===== src/rtl/sw_matrix_sched_if.sv =====
// Handshake and bus bundle between the Smith-Waterman fill scheduler and its
// environment (start/done control, cell-score datapath, traceback memory,
// best-cell report). The scheduler is the master side.
interface sw_matrix_sched_if #(
  parameter int SCORE_WIDTH_MAX = 7,
  parameter int ROWS            = 8,
  parameter int COLS            = 8
);
  localparam int ROW_W = (ROWS > 1) ? $clog2(ROWS) : 1;
  localparam int COL_W = (COLS > 1) ? $clog2(COLS) : 1;
  localparam int TB_AW = (ROWS * COLS > 1) ? $clog2(ROWS * COLS) : 1;

  logic                       start;
  logic                       busy;
  logic                       done;
  logic                       cell_req;
  logic [ROW_W-1:0]           cell_row;
  logic [COL_W-1:0]           cell_col;
  logic [SCORE_WIDTH_MAX-1:0] nbr_top;
  logic [SCORE_WIDTH_MAX-1:0] nbr_left;
  logic [SCORE_WIDTH_MAX-1:0] nbr_diag;
  logic                       cell_ack;
  logic [SCORE_WIDTH_MAX-1:0] cell_score;
  logic [1:0]                 cell_source;
  logic                       tb_we;
  logic [TB_AW-1:0]           tb_addr;
  logic [1:0]                 tb_data;
  logic [SCORE_WIDTH_MAX-1:0] best_score;
  logic [ROW_W-1:0]           best_row;
  logic [COL_W-1:0]           best_col;

  modport master (
    input  start, cell_ack, cell_score, cell_source,
    output busy, done, cell_req, cell_row, cell_col,
           nbr_top, nbr_left, nbr_diag,
           tb_we, tb_addr, tb_data,
           best_score, best_row, best_col
  );

  modport slave (
    output start, cell_ack, cell_score, cell_source,
    input  busy, done, cell_req, cell_row, cell_col,
           nbr_top, nbr_left, nbr_diag,
           tb_we, tb_addr, tb_data,
           best_score, best_row, best_col
  );
endinterface


===== src/rtl/sw_matrix_sched.sv =====
// Smith-Waterman score-matrix fill sequencer. Walks the matrix row-major,
// presents top/left/diag neighbour scores for each cell, captures the result
// into a one-row score buffer, streams source codes to traceback memory and
// keeps the strictly-greatest (earliest on ties) cell as the best cell.
module sw_matrix_sched #(
  parameter int SCORE_WIDTH_MAX = 7,
  parameter int ROWS            = 8,
  parameter int COLS            = 8
) (
  input  logic               clk,
  input  logic               rst,
  sw_matrix_sched_if.master  bus
);
  localparam int ROW_W = (ROWS > 1) ? $clog2(ROWS) : 1;
  localparam int COL_W = (COLS > 1) ? $clog2(COLS) : 1;
  localparam int TB_AW = (ROWS * COLS > 1) ? $clog2(ROWS * COLS) : 1;
  localparam logic [SCORE_WIDTH_MAX-1:0] SCORE_ZERO = {SCORE_WIDTH_MAX{1'b0}};
  localparam logic [ROW_W-1:0]           ROW_ZERO   = {ROW_W{1'b0}};
  localparam logic [COL_W-1:0]           COL_ZERO   = {COL_W{1'b0}};
  localparam logic [ROW_W-1:0]           ROW_LAST   = ROW_W'(ROWS - 1);
  localparam logic [COL_W-1:0]           COL_LAST   = COL_W'(COLS - 1);

  typedef enum logic [1:0] {
    ST_IDLE = 2'd0,
    ST_FILL = 2'd1,
    ST_DONE = 2'd2
  } state_e;

  state_e                     state_q, state_d;
  logic [ROW_W-1:0]           row_q, row_d;
  logic [COL_W-1:0]           col_q, col_d;
  logic [SCORE_WIDTH_MAX-1:0] left_q, left_d;
  logic [SCORE_WIDTH_MAX-1:0] diag_q, diag_d;
  logic [SCORE_WIDTH_MAX-1:0] best_score_q, best_score_d;
  logic [ROW_W-1:0]           best_row_q, best_row_d;
  logic [COL_W-1:0]           best_col_q, best_col_d;
  logic [SCORE_WIDTH_MAX-1:0] rowbuf_q [COLS];

  logic start_s, accept_s, last_col_s, last_cell_s;
  logic busy_s, done_s, cell_req_s;

  assign start_s     = (state_q == ST_IDLE) && bus.start;
  assign accept_s    = (state_q == ST_FILL) && bus.cell_ack;
  assign last_col_s  = (col_q == COL_LAST);
  assign last_cell_s = last_col_s && (row_q == ROW_LAST);

  // FSM state register
  always_ff @(posedge clk or posedge rst) begin
    if (rst) begin
      state_q <= ST_IDLE;
    end else begin
      state_q <= state_d;
    end
  end

  // FSM next-state: start launches a fill, the last accept finishes it
  always_comb begin
    state_d = state_q;
    case (state_q)
      ST_IDLE: begin
        if (bus.start) state_d = ST_FILL;
        else           state_d = ST_IDLE;
      end
      ST_FILL: begin
        if (accept_s && last_cell_s) state_d = ST_DONE;
        else                         state_d = ST_FILL;
      end
      ST_DONE: state_d = ST_IDLE;
      default: state_d = ST_IDLE;
    endcase
  end

  // FSM outputs decoded from the state register
  always_comb begin
    busy_s     = 1'b0;
    cell_req_s = 1'b0;
    done_s     = 1'b0;
    case (state_q)
      ST_IDLE: begin
        busy_s     = 1'b0;
        cell_req_s = 1'b0;
        done_s     = 1'b0;
      end
      ST_FILL: begin
        busy_s     = 1'b1;
        cell_req_s = 1'b1;
      end
      ST_DONE: done_s = 1'b1;
      default: done_s = 1'b0;
    endcase
  end

  // Cell walk, neighbour registers and best-cell tracking next-state
  always_comb begin
    row_d        = row_q;
    col_d        = col_q;
    left_d       = left_q;
    diag_d       = diag_q;
    best_score_d = best_score_q;
    best_row_d   = best_row_q;
    best_col_d   = best_col_q;
    if (start_s) begin
      row_d        = ROW_ZERO;
      col_d        = COL_ZERO;
      left_d       = SCORE_ZERO;
      diag_d       = SCORE_ZERO;
      best_score_d = SCORE_ZERO;
      best_row_d   = ROW_ZERO;
      best_col_d   = COL_ZERO;
    end else if (accept_s) begin
      // Strictly greater keeps the earliest cell on ties and never moves on 0.
      if (bus.cell_score > best_score_q) begin
        best_score_d = bus.cell_score;
        best_row_d   = row_q;
        best_col_d   = col_q;
      end else begin
        best_score_d = best_score_q;
      end
      if (last_col_s) begin
        // New row: there is no left or diagonal neighbour at column 0.
        col_d  = COL_ZERO;
        left_d = SCORE_ZERO;
        diag_d = SCORE_ZERO;
        if (row_q == ROW_LAST) row_d = ROW_ZERO;
        else                   row_d = row_q + ROW_W'(1);
      end else begin
        col_d  = col_q + COL_W'(1);
        left_d = bus.cell_score;
        diag_d = rowbuf_q[col_q];
      end
    end else begin
      row_d = row_q;
    end
  end

  // Datapath registers
  always_ff @(posedge clk or posedge rst) begin
    if (rst) begin
      row_q        <= ROW_ZERO;
      col_q        <= COL_ZERO;
      left_q       <= SCORE_ZERO;
      diag_q       <= SCORE_ZERO;
      best_score_q <= SCORE_ZERO;
      best_row_q   <= ROW_ZERO;
      best_col_q   <= COL_ZERO;
    end else begin
      row_q        <= row_d;
      col_q        <= col_d;
      left_q       <= left_d;
      diag_q       <= diag_d;
      best_score_q <= best_score_d;
      best_row_q   <= best_row_d;
      best_col_q   <= best_col_d;
    end
  end

  // Previous-row score buffer: cleared on start, one entry written per accept
  always_ff @(posedge clk or posedge rst) begin
    if (rst) begin
      for (int i = 0; i < COLS; i++) rowbuf_q[i] <= SCORE_ZERO;
    end else if (start_s) begin
      for (int i = 0; i < COLS; i++) rowbuf_q[i] <= SCORE_ZERO;
    end else if (accept_s) begin
      rowbuf_q[col_q] <= bus.cell_score;
    end
  end

  assign bus.busy       = busy_s;
  assign bus.done       = done_s;
  assign bus.cell_req   = cell_req_s;
  assign bus.cell_row   = row_q;
  assign bus.cell_col   = col_q;
  assign bus.nbr_top    = (cell_req_s && (row_q != ROW_ZERO)) ? rowbuf_q[col_q] : SCORE_ZERO;
  assign bus.nbr_left   = (cell_req_s && (col_q != COL_ZERO)) ? left_q : SCORE_ZERO;
  assign bus.nbr_diag   = (cell_req_s && (row_q != ROW_ZERO) && (col_q != COL_ZERO)) ? diag_q : SCORE_ZERO;
  assign bus.tb_we      = cell_req_s && bus.cell_ack;
  assign bus.tb_addr    = TB_AW'(row_q) * TB_AW'(COLS) + TB_AW'(col_q);
  assign bus.tb_data    = bus.cell_source;
  assign bus.best_score = best_score_q;
  assign bus.best_row   = best_row_q;
  assign bus.best_col   = best_col_q;
endmodule


===== src/flat_wrapper.sv =====
// flat-port wrapper written by rule: the top's interface ports become plain ports
module sw_matrix_sched_flat 
#(
  parameter int SCORE_WIDTH_MAX = 7,
  parameter int ROWS            = 8,
  parameter int COLS            = 8
)
  (clk, rst, bus_start, bus_cell_ack, bus_cell_score, bus_cell_source, bus_busy, bus_done, bus_cell_req, bus_cell_row, bus_cell_col, bus_nbr_top, bus_nbr_left, bus_nbr_diag, bus_tb_we, bus_tb_addr, bus_tb_data, bus_best_score, bus_best_row, bus_best_col);
  sw_matrix_sched_if #(.SCORE_WIDTH_MAX(SCORE_WIDTH_MAX), .ROWS(ROWS), .COLS(COLS)) bus_i ();
  input  logic clk;
  input  logic rst;
  input wire logic [$bits(bus_i.start)-1:0] bus_start;
  input wire logic [$bits(bus_i.cell_ack)-1:0] bus_cell_ack;
  input wire logic [$bits(bus_i.cell_score)-1:0] bus_cell_score;
  input wire logic [$bits(bus_i.cell_source)-1:0] bus_cell_source;
  output wire logic [$bits(bus_i.busy)-1:0] bus_busy;
  output wire logic [$bits(bus_i.done)-1:0] bus_done;
  output wire logic [$bits(bus_i.cell_req)-1:0] bus_cell_req;
  output wire logic [$bits(bus_i.cell_row)-1:0] bus_cell_row;
  output wire logic [$bits(bus_i.cell_col)-1:0] bus_cell_col;
  output wire logic [$bits(bus_i.nbr_top)-1:0] bus_nbr_top;
  output wire logic [$bits(bus_i.nbr_left)-1:0] bus_nbr_left;
  output wire logic [$bits(bus_i.nbr_diag)-1:0] bus_nbr_diag;
  output wire logic [$bits(bus_i.tb_we)-1:0] bus_tb_we;
  output wire logic [$bits(bus_i.tb_addr)-1:0] bus_tb_addr;
  output wire logic [$bits(bus_i.tb_data)-1:0] bus_tb_data;
  output wire logic [$bits(bus_i.best_score)-1:0] bus_best_score;
  output wire logic [$bits(bus_i.best_row)-1:0] bus_best_row;
  output wire logic [$bits(bus_i.best_col)-1:0] bus_best_col;
  assign bus_i.start = bus_start;
  assign bus_i.cell_ack = bus_cell_ack;
  assign bus_i.cell_score = bus_cell_score;
  assign bus_i.cell_source = bus_cell_source;
  assign bus_busy = bus_i.busy;
  assign bus_done = bus_i.done;
  assign bus_cell_req = bus_i.cell_req;
  assign bus_cell_row = bus_i.cell_row;
  assign bus_cell_col = bus_i.cell_col;
  assign bus_nbr_top = bus_i.nbr_top;
  assign bus_nbr_left = bus_i.nbr_left;
  assign bus_nbr_diag = bus_i.nbr_diag;
  assign bus_tb_we = bus_i.tb_we;
  assign bus_tb_addr = bus_i.tb_addr;
  assign bus_tb_data = bus_i.tb_data;
  assign bus_best_score = bus_i.best_score;
  assign bus_best_row = bus_i.best_row;
  assign bus_best_col = bus_i.best_col;
  sw_matrix_sched #(.SCORE_WIDTH_MAX(SCORE_WIDTH_MAX), .ROWS(ROWS), .COLS(COLS)) u_core (.clk(clk), .rst(rst), .bus(bus_i));
endmodule

===== config.mk =====
export PLATFORM = asap7
export DESIGN_NAME = sw_matrix_sched_flat
export DESIGN_NICKNAME = d
export VERILOG_FILES = /design/src/rtl/sw_matrix_sched_if.sv /design/src/rtl/sw_matrix_sched.sv /design/src/flat_wrapper.sv
export SDC_FILE = /design/constraint.sdc
export NUM_CORES = 1
export LEC_CHECK = 0
export BUFFER_PORTS_ARGS = -buffer_cell BUFx3_ASAP7_75t_R
export CORE_MARGIN = 2.5
export CORE_UTILIZATION = 42
export CORNER = BC
export DETAILED_ROUTE_END_ITERATION = 8
export HOLD_SLACK_MARGIN = 3.0
export PLACE_DENSITY = 0.67
export SYNTH_ARGS = -nofsm -noshare
export SYNTH_HDL_FRONTEND = slang
export SYNTH_SLANG_ARGS = --single-unit
export TNS_END_PERCENT = 30

===== constraint.sdc =====
# times in ps, capacitances in fF
create_clock -name clk -period 250 [get_ports clk]
set_input_delay 50 -clock clk [delete_from_list [all_inputs] [get_ports clk]]
set_output_delay 50 -clock clk [all_outputs]
set_load 1 [all_outputs]

===== asap7_excerpts/config.mk =====
# Excerpt of asap7/config.mk
# The design's config.mk overrides what is set with ?=.
export DONT_USE_CELLS          = *x1p*_ASAP7* *xp*_ASAP7*
export DONT_USE_CELLS          += SDF* ICG*
export PLACE_DENSITY ?= 0.60
export MIN_ROUTING_LAYER       ?= M2
export MIN_CLK_ROUTING_LAYER   ?= M4
export MAX_ROUTING_LAYER       ?= M7

===== asap7_excerpts/tech.lef =====
# Excerpt of asap7/lef/asap7_tech_1x_201209.lef
LAYER M2
  TYPE ROUTING ;
  DIRECTION HORIZONTAL ;
  WIDTH 0.018 ;
  PITCH 0.045 0.036 ;
END M2
LAYER M3
  TYPE ROUTING ;
  DIRECTION VERTICAL ;
  PITCH 0.036 ;
  WIDTH 0.018 ;
END M3
LAYER M4
  TYPE ROUTING ;
  DIRECTION HORIZONTAL ;
  PITCH 0.048 ;
  WIDTH 0.024 ;
END M4
LAYER M5
  TYPE ROUTING ;
  DIRECTION VERTICAL ;
  PITCH 0.048 ;
  WIDTH 0.024 ;
END M5
LAYER M6
  TYPE ROUTING ;
  DIRECTION HORIZONTAL ;
  PITCH 0.064 ;
  WIDTH 0.032 ;
END M6
LAYER M7
  TYPE ROUTING ;
  DIRECTION VERTICAL ;
  PITCH 0.064 ;
  WIDTH 0.032 ;
  TYPE ROUTING ;
  DIRECTION VERTICAL ;
END M7
# Excerpt of asap7/lef/asap7sc7p5t_28_R_1x_220121a.lef
SITE asap7sc7p5t
  CLASS CORE ;
  SIZE 0.054 BY 0.270 ;
END asap7sc7p5t

===== asap7_excerpts/setRC.tcl =====
# Excerpt of asap7/setRC.tcl
# kohm/um and fF/um, for estimates until the routed wires are extracted.
set_layer_rc -layer M2 -resistance 4.62311E-02 -capacitance 1.84542E-01
set_layer_rc -layer M3 -resistance 3.63251E-02 -capacitance 1.53955E-01
set_layer_rc -layer M4 -resistance 2.03083E-02 -capacitance 1.89434E-01
set_layer_rc -layer M5 -resistance 1.93005E-02 -capacitance 1.71593E-01
set_layer_rc -layer M6 -resistance 1.18619E-02 -capacitance 1.76146E-01
set_layer_rc -layer M7 -resistance 1.25311E-02 -capacitance 1.47030E-01
set_wire_rc -signal -resistance 3.23151E-02 -capacitance 1.73323E-01
set_wire_rc -clock -resistance 5.13971E-02 -capacitance 1.44549E-01

===== asap7_excerpts/cells.lib =====
/* Excerpt of the cell library that the flow read, with its values unchanged. Cells: for some kinds
   of gate, the type with the most total area after synthesis of the first run. Some cells of the
   worst setup path after synthesis of the first run are included. Delay tables are given for some
   arcs of that path. All files have the units and conditions of the first. Other cells, attributes
   and tables are omitted. */
/* asap7/lib/NLDM/asap7sc7p5t_INVBUF_RVT_FF_nldm_220122.lib.gz */
library (asap7sc7p5t_INVBUF_RVT_FF_nldm_211120) {
  delay_model : table_lookup;
  capacitive_load_unit (1,ff);
  leakage_power_unit : "1pW";
  time_unit : "1ps";
  voltage_unit : "1V";
  nom_temperature : 0;
  nom_voltage : 0.77;
  operating_conditions (PVT_0P77V_0C) {
    process : 1;
    temperature : 0;
    voltage : 0.77;
  }
  cell (BUFx2_ASAP7_75t_R) {
    area : 0.0729;
    leakage_power () {
      value : 86.9786;
    }
    pin (Y) {
      direction : output;
      function : "A";
      max_capacitance : 92.16;
    }
    pin (A) {
      direction : input;
      capacitance : 0.577042;
      rise_capacitance : 0.577042;
      fall_capacitance : 0.576706;
    }
  }
}
/* asap7/lib/NLDM/asap7sc7p5t_OA_RVT_FF_nldm_211120.lib.gz */
library (asap7sc7p5t_OA_RVT_FF_nldm_211120) {
  cell (OA211x2_ASAP7_75t_R) {
    area : 0.11664;
    leakage_power () {
      value : 109.87;
    }
    pin (Y) {
      direction : output;
      function : "(A1 * B * C) + (A2 * B * C)";
      max_capacitance : 92.16;
    }
    pin (A1) {
      direction : input;
      capacitance : 0.541166;
      rise_capacitance : 0.536639;
      fall_capacitance : 0.541166;
    }
    pin (A2) {
      direction : input;
      capacitance : 0.570419;
      rise_capacitance : 0.570067;
      fall_capacitance : 0.570419;
    }
    pin (B) {
      direction : input;
      capacitance : 0.437017;
      rise_capacitance : 0.437017;
      fall_capacitance : 0.430291;
    }
    pin (C) {
      direction : input;
      capacitance : 0.447261;
      rise_capacitance : 0.447261;
      fall_capacitance : 0.439142;
    }
  }
}
/* asap7/lib/NLDM/asap7sc7p5t_SIMPLE_RVT_FF_nldm_211120.lib.gz */
library (asap7sc7p5t_SIMPLE_RVT_FF_nldm_250407) {
  lu_table_template (delay_template_7x7) {
    variable_1 : input_net_transition;
    variable_2 : total_output_net_capacitance;
  }
  cell (NAND2x1_ASAP7_75t_R) {
    area : 0.08748;
    cell_leakage_power : 73.0228;
    leakage_power () {
      value : 73.0228;
    }
    pin (Y) {
      direction : output;
      function : "(!A) + (!B)";
      max_capacitance : 46.08;
      timing () {
        related_pin : "B";
        timing_sense : negative_unate;
        timing_type : combinational;
        cell_fall (delay_template_7x7) {
          index_1 ("5, 10, 20, 40, 80, 160, 320");
          index_2 ("0.72, 1.44, 2.88, 5.76, 11.52, 23.04, 46.08");
          values ( \
            "5.07962, 6.60964, 9.56679, 15.401, 26.994, 50.1675, 96.4414", \
            "6.2146, 8.04685, 11.0664, 16.9149, 28.5445, 51.6913, 98.0291", \
            "7.52647, 9.95867, 13.8238, 19.9753, 31.6101, 54.7895, 101.113", \
            "9.01385, 12.2779, 17.3905, 25.3686, 37.7962, 60.9974, 107.375", \
            "10.4924, 14.7092, 21.5665, 32.2384, 48.427, 73.4517, 119.847", \
            "11.2839, 16.9624, 26.0131, 40.2937, 61.8858, 94.5008, 144.766", \
            "10.0819, 17.6799, 29.8127, 48.5209, 77.6413, 121.129, 186.739" \
          );
        }
      }
    }
    pin (A) {
      direction : input;
      capacitance : 1.07898;
      rise_capacitance : 1.07898;
      fall_capacitance : 1.04531;
    }
    pin (B) {
      direction : input;
      capacitance : 1.08055;
      rise_capacitance : 1.07894;
      fall_capacitance : 1.08055;
    }
  }
  cell (OR3x1_ASAP7_75t_R) {
    area : 0.08748;
    pin (Y) {
      direction : output;
      function : "(A) + (B) + (C)";
      max_capacitance : 46.08;
      timing () {
        related_pin : "B";
        timing_sense : positive_unate;
        timing_type : combinational;
        cell_fall (delay_template_7x7) {
          index_1 ("5, 10, 20, 40, 80, 160, 320");
          index_2 ("0.72, 1.44, 2.88, 5.76, 11.52, 23.04, 46.08");
          values ( \
            "19.2169, 21.7814, 26.0397, 33.4254, 47.1044, 73.8192, 127.044", \
            "20.2748, 22.8326, 27.0857, 34.4821, 48.1633, 74.8882, 128.115", \
            "22.4748, 25.0305, 29.2927, 36.6892, 50.3726, 77.0935, 130.352", \
            "25.9875, 28.6273, 33.0291, 40.5594, 54.3197, 81.0686, 134.302", \
            "31.447, 34.216, 38.7115, 46.3394, 60.2711, 87.1582, 140.417", \
            "40.3625, 43.3191, 47.9924, 55.8124, 69.782, 96.7108, 150.181", \
            "54.7927, 58.0733, 63.2417, 71.4313, 85.6963, 112.686, 165.906" \
          );
        }
      }
    }
    pin (A) {
      direction : input;
      capacitance : 0.653695;
      rise_capacitance : 0.653695;
      fall_capacitance : 0.652467;
    }
    pin (B) {
      direction : input;
      capacitance : 0.613187;
      rise_capacitance : 0.60146;
      fall_capacitance : 0.613187;
    }
    pin (C) {
      direction : input;
      capacitance : 0.646268;
      rise_capacitance : 0.633163;
      fall_capacitance : 0.646268;
    }
  }
}
/* asap7/lib/NLDM/asap7sc7p5t_SEQ_RVT_FF_nldm_220123.lib */
library (asap7sc7p5t_SEQ_RVT_FF_nldm_220123) {
  cell (DFFASRHQNx1_ASAP7_75t_R) {
    area : 0.37908;
    leakage_power () {
      value : 190.671;
    }
    pin (QN) {
      direction : output;
      function : "IQN";
      max_capacitance : 46.08;
    }
    pin (CLK) {
      direction : input;
      capacitance : 0.503152;
      rise_capacitance : 0.503152;
      fall_capacitance : 0.502958;
    }
    pin (D) {
      direction : input;
      capacitance : 0.623429;
      rise_capacitance : 0.623429;
      fall_capacitance : 0.620511;
    }
    pin (RESETN) {
      direction : input;
      capacitance : 0.802909;
      rise_capacitance : 0.802909;
      fall_capacitance : 0.800303;
    }
    pin (SETN) {
      direction : input;
      capacitance : 1.16446;
      rise_capacitance : 1.16211;
      fall_capacitance : 1.16446;
    }
    ff (IQN,IQNN) {
      clear : "!SETN";
      clocked_on : "CLK";
      next_state : "!D";
      preset : "!RESETN";
    }
  }
}

-- The excerpt's cells in the synthesized netlist of the first run
- instances and area (cell type ; count ; total area (µm²)):
    DFFASRHQNx1 ; 91 ; 34.496
    OA211x2 ; 86 ; 10.031
    NAND2x1 ; 98 ; 8.573
    BUFx2 ; 44 ; 3.208
    OR3x1 ; 21 ; 1.837
    types not in the excerpt (24) ; 186 ; 15.601
    total ; 526 ; 73.746

-- Slew, load and delay along the worst setup path after synthesis of the first run
Ideal clock, no wire load.
- path kind: register to output
- clock arrival at the launching flip-flop: 0.0 ps
- arc by arc (cell type ; timing arc ; edges ; slew at the input (ps) ; load capacitance (fF) ; arc delay (ps) ; output arrival (ps)):
    DFFASRHQNx1 ; CLK->QN ; rise->rise ; 0.0 ; 2.01 ; 41.3 ; 41.3
    BUFx3 ; A->Y ; rise->rise ; 22.0 ; 8.33 ; 23.1 ; 64.4
    BUFx2 ; A->Y ; rise->rise ; 19.9 ; 9.68 ; 28.7 ; 93.1
    NAND2x1 ; B->Y ; rise->fall ; 31.6 ; 0.43 ; 7.2 ; 100.3
    OA211x2 ; B->Y ; fall->fall ; 9.7 ; 0.61 ; 25.4 ; 125.7
    OR3x1 ; B->Y ; fall->fall ; 9.2 ; 1.05 ; 21.3 ; 147.0
    NAND2x1 ; A->Y ; fall->rise ; 10.3 ; 2.30 ; 13.9 ; 160.8
    NOR2x1 ; A->Y ; rise->fall ; 19.2 ; 1.00 ; 11.5 ; 172.3
- arrival time: 172.3 ps
- data required time: 200.0 ps
- slack: 27.7 ps

==> impl_metrics.json, run 1 <==
{
  "status": "complete, but fails checks",
  "violations": "setup timing",
  "cts_tree": "built",
  "finalClockSkew_ps": 3.223,
  "grt_setup_unrepaired": "true",
  "ios": 65,
  "start_kind": "flop",
  "timing.final.crit_share": 1.131,
  "vias": 5366,
  "drv_cap": 0,
  "layout-drive-gt1-share": 0.3565,
  "drtPass1Iterations": 4,
  "slew_violations": 0,
  "p_per_area_nw_per_um2": 37840,
  "cts-hold-fix-buffers": 0,
  "synthesis.area_um2": 73.75,
  "hold_class": "primary input to async pin",
  "clock-sinks": 91,
  "portBuffers": 60,
  "drc": 0,
  "endpoint_kind": "output pin",
  "antenna_cells": 0,
  "post-route-min-period_ps": 282.8,
  "die_w_um": 18.25,
  "max-slew-margin-rel": 0.6994,
  "rr_endpoint": "u_core.rowbuf_q[4]",
  "yosysSeqAreaShare": 0.4678,
  "syn_to_final_growth_pct": 19.65,
  "clk_latency_ps": 49,
  "yosys.cell_types.count": 29,
  "start_util": 0.4319,
  "max_freq_ghz": 3.536,
  "grtUsageTotal": 0.06151,
  "grt_pass1_wl_um": 2669,
  "max_stage_delay_ps": 44,
  "grt_max_degree": 61,
  "critPathKind": "flop to output pin",
  "arrival_ps": 233,
  "p_leak_nw": 43.91,
  "synthesis.area_per_instance_um2": 0.1402,
  "r2r_setup_slack_ps": 24,
  "die-area_um2": 333.1,
  "h-tree-depth": 3,
  "layout.nets": 684,
  "finalWorstSetupSlack_ps": -32.83,
  "hold_viol": 0,
  "synth_warnings": 1,
  "dp_cells": 742,
  "first_global_vias": 4738,
  "drtIter0Drc": 185,
  "worstPathMaxFanout": 5,
  "root_buffer": "BUFx4",
  "overflow": 0,
  "wl_per_cell_um": 2.223,
  "gp_congestion": 0.5594,
  "crit_top_cell": "NAND2x1",
  "reg2reg_depth": 7,
  "netlist_instances": 526,
  "viasPerCell": 6.951,
  "fp.dieH_um": 18.25,
  "ys_seq_elements": 91,
  "crit_chain": "BUFx6f -> BUFx12f -> NAND2x1 -> OA211x2 -> OR3x1 -> NAND2x1 -> NOR2x1 -> BUFx3",
  "place_hpwl_um": 1129,
  "layout.cells.non_filler": 772,
  "cts.path.max_buffers": 2,
  "rows": 48,
  "ant_nets": 0,
  "setup_violations": 21,
  "irDropWorstVdd_mv": 7.243,
  "startpoint": "u_core.bus.cell_col[1]",
  "path_buf_inv": 3,
  "numCtsBuffers": 9,
  "fin_tns_setup_ps": -380.4,
  "tightest_slew_ps": 96.21,
  "core_um2": 170.8,
  "n_fill_cell": 872,
  "cp_top_family": "simple AND/OR/NAND/NOR gates",
  "critPathRequiredTime_ps": 200,
  "critPathSlowestCell": "DFFASRHQNx1",
  "r2r-start": "u_core.bus.cell_col[0]",
  "clk_pin_slew_worst_paths_ps": 21,
  "routed_wl_um": 1716
}
==> worst register-to-register path, stage by stage (launching register included) <==
cell	delay [ps]
DFFASRHQNx1	45
BUFx3	20
BUFx6f	19
OR3x1	31
OR4x1	31
BUFx3	27
NAND2x1	20
OA211x2	21
==> routing by layer <==
metal | track usage | vias to the layer above | part of all wire | wire [um]
M1 | - | 1949 | - | -
M2 | 0.1452 | 2965 | 0.37 | 627
M3 | 0.1163 | 399 | 0.47 | 813
M4 | 0.02200 | 53 | 0.13 | 224
M5 | 0.01632 | 0 | 0.030 | 51
M6 | 0 | 0 | 0 | 0
M7 | 0 | - | 0 | 0
==> per-stage QoR <==
stage                     total power [W]  setup WS (ps)  cell area [um^2]  hold WS, ps  utilization
after global routing             0.003462         -39.06             88.24        8.035       0.5167
after floorplan                  0.002435          27.70             77.68        38.90            -
after detailed placement         0.002802          9.231             83.88        40.00       0.4912
after global placement           0.002790          9.409             83.88        39.85       0.4912
final                            0.003339         -32.83             88.24        10.30       0.5167
after CTS                        0.003316         -30.15             87.82        9.655       0.5143
==> area by class of cell <==
| type | instances | area, um^2 | area share |
|---|---|---|---|
| clock buffers | 14 | 1.852 | 0.02098 |
| clock inverters | 2 | 0.1750 | 0.001983 |
| inverters | 60 | 2.770 | 0.03139 |
| multi-input cells | 320 | 32.53 | 0.3686 |
| flip-flops and latches | 91 | 34.50 | 0.3909 |
| well taps | 96 | 2.799 | 0.03173 |
| tie cells | 91 | 3.980 | 0.04511 |
| repair buffers | 98 | 9.637 | 0.1092 |
==> cell families after synthesis <==
kind of cell,synth area share
xor gates and xnor gates,0.01977
buffers and inverters,0.09272
and+or+nand+nor,0.2256
adders and majority gates,0.003559
AOI/OAI and AO/OA,0.1900
DFF,0.4678
other,0.0005931
==> registers in the layout, summed over array words and instances, names as in the netlist <==
signal and flops:
u_core.diag_q 7, u_core.bus.cell_col 3, u_core.bus.best_col 3, u_core.bus.best_score 7
u_core.bus.best_row 3, u_core.bus.cell_row 3, u_core.left_q 7, u_core.rowbuf_q 56
u_core.state_q 2
==> Yosys cell counts <==
master / count / share of area
AO21x1: 14 / 0.017
OR3x2: 1 / 0.0014
NOR2x1: 23 / 0.027
XOR2x2: 6 / 0.013
TIEHIx1: 1 / 0.00059
AOI211x1: 1 / 0.0024
AO32x1: 7 / 0.011
OAI22x1: 7 / 0.014
AOI21x1: 1 / 0.0016
AO221x2: 1 / 0.0022
BUFx2: 44 / 0.043
XNOR2x2: 2 / 0.0043
MAJx2: 2 / 0.0036
AND2x2: 19 / 0.023
INVx1: 59 / 0.035
AND3x1: 16 / 0.019
OR4x1: 6 / 0.0083
XNOR2x1: 1 / 0.0024
BUFx3: 8 / 0.0095
AND2x4: 1 / 0.0020
INVx2: 1 / 0.00079
AND5x1: 1 / 0.0016
NAND2x1: 98 / 0.12
OAI21x1: 4 / 0.0063
OA211x2: 86 / 0.14
OR2x2: 2 / 0.0024
BUFx6f: 2 / 0.0040
OR3x1: 21 / 0.025
DFFASRHQNx1: 91 / 0.47
==> report_power, final <==
group	leakage, nW	internal [W]	switching (W)
combinational	32.0	0.00106	0.000833
sequential	10.3	0.000866	0.000201
clock	1.65	0.000190	0.000188
==> cell usage in the layout, fill, tap and decap left out, drive strengths merged <==
cell	netlist	routed
OR2	2	2
XNOR2	3	3
OAI21	4	4
XOR2	6	6
NOR2	23	23
AO32	7	7
AO221	1	1
OAI22	7	7
AO21	14	14
OR3	22	22
DFFASRHQN	91	91
OA211	86	86
AND2	20	20
NAND2	98	98
INV	60	62
AND3	16	16
BUF	54	112
MAJ	2	2
OR4	6	6
AOI211	1	1
AOI21	1	1
AND5	1	1
TIEHI	1	91
==> worst max path at each step <==
stage	endpoint	slack, ps	cells past startpoint
2_1_floorplan	bus_nbr_top[0]	28	7
3_3_place_gp	bus_nbr_top[1]	9	6
3_5_place_dp	bus_nbr_top[3]	9	6
4_1_cts	bus_nbr_top[0]	-30	8
5_1_grt	bus_nbr_top[0]	-39	8
6_report	bus_nbr_top[0]	-33	8
==> repair_timing <==
| action | in CTS | in global routing |
|---|---|---|
| resized for setup | 22 | 7 |
| cloned | 5 | 1 |
| setup endpoints to repair | 22 | 22 |
| setup buffers | 6 | 2 |
| pin swaps | 14 | 10 |
(Power assumes the default switching activity.)
==> run 2, diff against run 1 <==
--- a/config.mk
+++ b/config.mk
@@ -6,12 +6,14 @@
 export NUM_CORES = 1
 export LEC_CHECK = 0
 export BUFFER_PORTS_ARGS = -buffer_cell BUFx3_ASAP7_75t_R
+export CORE_ASPECT_RATIO = 1.2
 export CORE_MARGIN = 2.5
 export CORE_UTILIZATION = 42
 export CORNER = BC
 export DETAILED_ROUTE_END_ITERATION = 8
 export HOLD_SLACK_MARGIN = 3.0
 export PLACE_DENSITY = 0.67
+export SLEW_MARGIN = 40
 export SYNTH_ARGS = -nofsm -noshare
 export SYNTH_HDL_FRONTEND = slang
 export SYNTH_SLANG_ARGS = --single-unit
==> impl_metrics.json, run 2 (synthesized netlist as in run 1, its figures left out) <==
{
  "status": "complete, but fails checks",
  "violations": "setup timing",
  "final_cell_mix": "NAND2x1 (97), DFFASRHQNx1 (91), TIEHIx1 (91), BUFx3 (89), OA211x2 (86)",
  "routed_wl_um": 1740,
  "clockPowerShare": 0.113,
  "clock-sinks": 91,
  "switching_power_w": 0.001204,
  "r2r-start": "u_core.bus.cell_col[0]",
  "post_dp_cell_area_um2": 84.64,
  "tightest_slew_ps": 87.63,
  "drtIter0Drc": 170,
  "grtUsageTotal": 0.06298,
  "overflow": 0,
  "layout-drive-gt1-share": 0.3588,
  "max_stage_delay_ps": 48,
  "vias": 5294,
  "rr_endpoint": "u_core.bus.cell_row[0]",
  "combPwrFrac": 0.561,
  "core_um2": 172.3,
  "cts-hold-fix-buffers": 0,
  "start_kind": "flop",
  "regMostFlops": "u_core.rowbuf_q",
  "first_global_vias": 4923,
  "layout.cells.non_filler": 786,
  "place_hpwl_um": 1193,
  "fin_util": 0.5139,
  "grt_setup_unrepaired": "true",
  "reg2reg_depth": 7,
  "finalClockSkew_ps": 3.669,
  "gp_congestion": 0.5654,
  "arrival_ps": 232,
  "drv_cap": 0,
  "hold_viol": 0,
  "fin_tns_setup_ps": -319.9,
  "startpoint": "u_core.bus.cell_col[0]",
  "p_leak_nw": 44.20,
  "crit_top_cell": "NAND2x1",
  "finalWorstSetupSlack_ps": -32.05,
  "ant_nets": 0,
  "critPathRequiredTime_ps": 200,
  "max-slew-margin-rel": 0.7262,
  "critPathSlowestCell": "DFFASRHQNx1",
  "max_freq_ghz": 3.546,
  "drc": 0,
  "clk_latency_ps": 49,
  "endpoint_kind": "output pin",
  "layout.nets": 688,
  "crit_chain": "BUFx6f -> BUFx12f -> NAND2x1 -> OA211x2 -> OR3x1 -> NAND2x1 -> NOR2x1 -> BUFx3",
  "worstPathMaxFanout": 8,
  "syn_to_final_growth_pct": 20.09,
  "r2r_setup_slack_ps": 22,
  "numCtsBuffers": 9,
  "die_w_um": 17.10,
  "largest_reg_flops": 56,
  "die-area_um2": 333.6,
  "viasPerCell": 6.735,
  "cp_top_family": "simple AND/OR/NAND/NOR gates",
  "setup_violations": 21,
  "antenna_cells": 0,
  "power_frac_seq": 0.326,
  "post-route-min-period_ps": 282.0,
  "cts.path.max_buffers": 2,
  "start_util": 0.4280,
  "intPower_w": 0.002082,
  "ios": 65,
  "irDropWorstVdd_mv": 8.302,
  "grt_pass1_wl_um": 2682,
  "critPathKind": "flop to output pin",
  "root_buffer": "BUFx4",
  "cts_tree": "built",
  "dp_cells": 758,
  "timing.final.crit_share": 1.128,
  "grt_max_degree": 50,
  "pre_cts_ws_ps": 11.76,
  "slew_violations": 0,
  "p_per_area_nw_per_um2": 37100,
  "layout_commonest_cell": "NAND2x1",
  "wl_per_cell_um": 2.214,
  "p_sw_frac": 0.3665,
  "fp.dieH_um": 19.52,
  "clk_pin_slew_worst_paths_ps": 20,
  "portBuffers": 60,
  "h-tree-depth": 3,
  "hold_class": "primary input to async pin",
  "postLayoutCellArea_um2": 88.56,
  "drtPass1Iterations": 4,
  "path_buf_inv": 3,
  "rows": 53
}
## run 2: repair_timing
item / CTS / global route
endpoints found under the setup margin: 22 / 21
setup buffers: 8 / 1
gates cloned: 3 / 0
resized for setup: 24 / 0
pin swaps: 16 / 4
## run 2: routing by layer
metal	track usage	wire (um)
M2	0.1382	616
M3	0.1294	890
M4	0.01993	179
M5	0.01811	54
M6	0	0
M7	0	0
## run 2: worst max-delay path by stage
stage               slack, ps        endpoint  cells past startpoint
finish                    -32  bus_nbr_top[3]                      8
global route              -42  bus_nbr_top[1]                      8
CTS                       -30  bus_nbr_top[6]                      8
detailed placement         12  bus_nbr_top[4]                      6
global placement           13  bus_nbr_top[4]                      6
floorplan                  28  bus_nbr_top[0]                      7
## run 2: power by group through the flow
stage	Clock, W	Sequential (W)	Combinational [W]
floorplan	0	0.00107	0.00137
global placement	0	0.00108	0.00168
detailed placement	0	0.00109	0.00169
CTS	0.000377	0.00107	0.00184
global route	0.000390	0.00109	0.00193
finish	0.000370	0.00107	0.00184
## run 2: layout make-up
type                    count  area (um^2)
clock buffers              14        1.808
clock inverters             2       0.1750
fillers                   924        83.76
inverters                  60        2.712
multi-input cells         320        32.53
flip-flops and latches     91        34.50
well taps                 106        3.091
tie cells                  91        3.980
repair buffers            102        9.769
## run 2: worst reg2reg max path, stage by stage, from the launching register on
cell	delay, ps
DFFASRHQNx1	49
BUFx6f	20
BUFx6f	19
OR3x1	27
OR4x1	31
BUFx3	26
XNOR2x2	31
AND2x2	14
## run 2: stage by stage
stage               hold slack, ps  power, W
floorplan                    38.90  0.002435
global placement             40.03  0.002763
detailed placement           40.54  0.002778
CTS                          3.980  0.003292
global route                 3.623  0.003406
finish                       5.030  0.003286
==> run 3, diff against run 2 <==
--- a/config.mk
+++ b/config.mk
@@ -8,11 +8,11 @@
 export BUFFER_PORTS_ARGS = -buffer_cell BUFx3_ASAP7_75t_R
 export CORE_ASPECT_RATIO = 1.2
 export CORE_MARGIN = 2.5
-export CORE_UTILIZATION = 42
+export CORE_UTILIZATION = 50
 export CORNER = BC
 export DETAILED_ROUTE_END_ITERATION = 8
 export HOLD_SLACK_MARGIN = 3.0
-export PLACE_DENSITY = 0.67
+export PLACE_DENSITY = 0.77
 export SLEW_MARGIN = 40
 export SYNTH_ARGS = -nofsm -noshare
 export SYNTH_HDL_FRONTEND = slang
==> impl_metrics.json, run 3 (synthesized netlist as in run 1, its figures left out) <==
{
  "status": "complete, but fails checks",
  "violations": "setup timing",
  "arrival_ps": 233,
  "gp_congestion": 0.5944,
  "largest_reg_flops": 56,
  "grtUsageTotal": 0.07020,
  "cts.path.max_buffers": 2,
  "clock-sinks": 91,
  "n_fill_cell": 730,
  "clk_latency_ps": 49,
  "vias": 5478,
  "max_stage_delay_ps": 47,
  "max-slew-margin-rel": 0.7635,
  "hold_viol": 0,
  "drc": 0,
  "m3_usage": 0.1434,
  "syn_to_final_growth_pct": 19.45,
  "ant_nets": 0,
  "drv_cap": 0,
  "die_w_um": 16.09,
  "place_hpwl_um": 1225,
  "p_per_area_nw_per_um2": 37220,
  "drtPass1Iterations": 4,
  "antenna_cells": 0,
  "timing.final.crit_share": 1.130,
  "grt_max_degree": 92,
  "overflow": 0,
  "fin_util": 0.6170,
  "tightest_slew_ps": 75.68,
  "wl_m4_um": 236,
  "grt_setup_unrepaired": "true",
  "finalClockSkew_ps": 4.069,
  "layout_commonest_cell": "NAND2x1",
  "hold_class": "primary input to async pin",
  "cts-hold-fix-buffers": 0,
  "finalWorstSetupSlack_ps": -32.60,
  "start_util": 0.5165,
  "portBuffers": 60,
  "regMostFlops": "u_core.rowbuf_q",
  "viasPerCell": 7.041,
  "rows": 48,
  "endpoint_kind": "output pin",
  "irDropWorstVdd_mv": 13.54,
  "first_global_vias": 4998,
  "crit_top_cell": "BUFx3",
  "root_buffer": "BUFx4",
  "dp_cells": 743,
  "slew_violations": 0,
  "h-tree-depth": 3,
  "busiest_layer": "M2",
  "numCtsBuffers": 9,
  "grt_pass1_wl_um": 2720,
  "crit_chain": "BUFx3 -> BUFx2 -> OA211x2 -> OR3x1 -> NAND2x1 -> NOR2x1 -> BUFx3",
  "layout.nets": 690,
  "routed_wl_um": 1745,
  "wl_m2_um": 567,
  "fp.dieH_um": 18.30,
  "post-route-min-period_ps": 282.6,
  "max_freq_ghz": 3.539,
  "p_leak_nw": 43.87,
  "clk_pin_slew_worst_paths_ps": 21,
  "critPathSlowestCell": "DFFASRHQNx1",
  "pre_cts_ws_ps": 10.14,
  "die-area_um2": 294.4,
  "critPathKind": "flop to output pin",
  "critPathRequiredTime_ps": 200,
  "wl_m3_um": 883,
  "start_kind": "flop",
  "layout-drive-gt1-share": 0.3607,
  "setup_violations": 21,
  "m2_usage": 0.1527,
  "use_m4": 0.02345,
  "cts_tree": "built",
  "core_um2": 142.8,
  "wl_per_cell_um": 2.243,
  "worstPathMaxFanout": 4,
  "layout.cells.non_filler": 778,
  "ios": 65,
  "drtIter0Drc": 273,
  "final_cell_mix": "NAND2x1 (97), BUFx3 (94), DFFASRHQNx1 (91), TIEHIx1 (91), OA211x2 (86)"
}
-- run 3: cell types whose count changed in the layout (fill, tap and decap cells not counted), sizes merged --
cell,previous run,this run
BUF,116,117
INV,62,63
-- run 3: area by class of cell --
class,count,area (um^2),share of cell area
Sequential cell,91,34.50,0.3916
Multi-Input combinational cell,320,32.53,0.3692
Timing Repair Buffer,104,9.842,0.1117
Tie cell,91,3.980,0.04518
Tap cell,96,2.799,0.03178
Inverter,60,2.683,0.03045
Clock buffer,13,1.531,0.01738
Clock inverter,3,0.2333,0.002648
-- run 3: timing repair --
action | in CTS | in global routing
cloned | 5 | 1
resized for setup | 21 | 0
endpoints found under the setup margin | 22 | 21
setup buffers | 9 | 3
pin swaps | 18 | 6
-- run 3: per-layer routing --
layer	vias to the layer above	share of wire
M6	0	0
M7	-	0
M5	0	0.033
M4	52	0.14
M2	3003	0.32
M3	461	0.51
M1	1962	-
-- run 3: final timing paths --
kind | cells past startpoint | endpoint | from | slack, ps
worst min-delay path | 3 | u_core.bus.best_score[1] | rst | 14
worst max register to register | 7 | u_core.bus.cell_row[0] | u_core.bus.cell_col[1] | 18
worst min register to register | 1 | u_core.diag_q[5] | u_core.diag_q[5] | 40
worst max-delay path | 7 | bus_nbr_top[3] | u_core.bus.cell_col[1] | -33
max in group asynchronous | 4 | u_core.rowbuf_q[4] | rst | 175
min in group clk | 2 | u_core.left_q[5] | bus_cell_score[5] | 23
-- run 3: power by group --
part | switching [W] | internal [W]
clock | 0.000186 | 0.000157
combinational | 0.000824 | 0.00104
sequential | 0.000210 | 0.000866
-- run 3: worst max-delay path: cells and delay by family (launching register included) --
family,cells,cell delay [ps]
buf+inv,3,56
simple gates,3,50
compound gates,1,29
flops,1,47
-- run 3: stage by stage --
step,cell area (um^2),hold slack (ps),TNS (ps),total power (W)
floorplan,77.68,38.90,0,0.002435
global placement,83.85,39.86,0,0.002767
detailed placement,83.85,40.06,0,0.002782
CTS,87.44,21.97,-358.5,0.003245
global route,88.09,13.23,-565.0,0.003392
finish,88.09,13.67,-401.6,0.003279
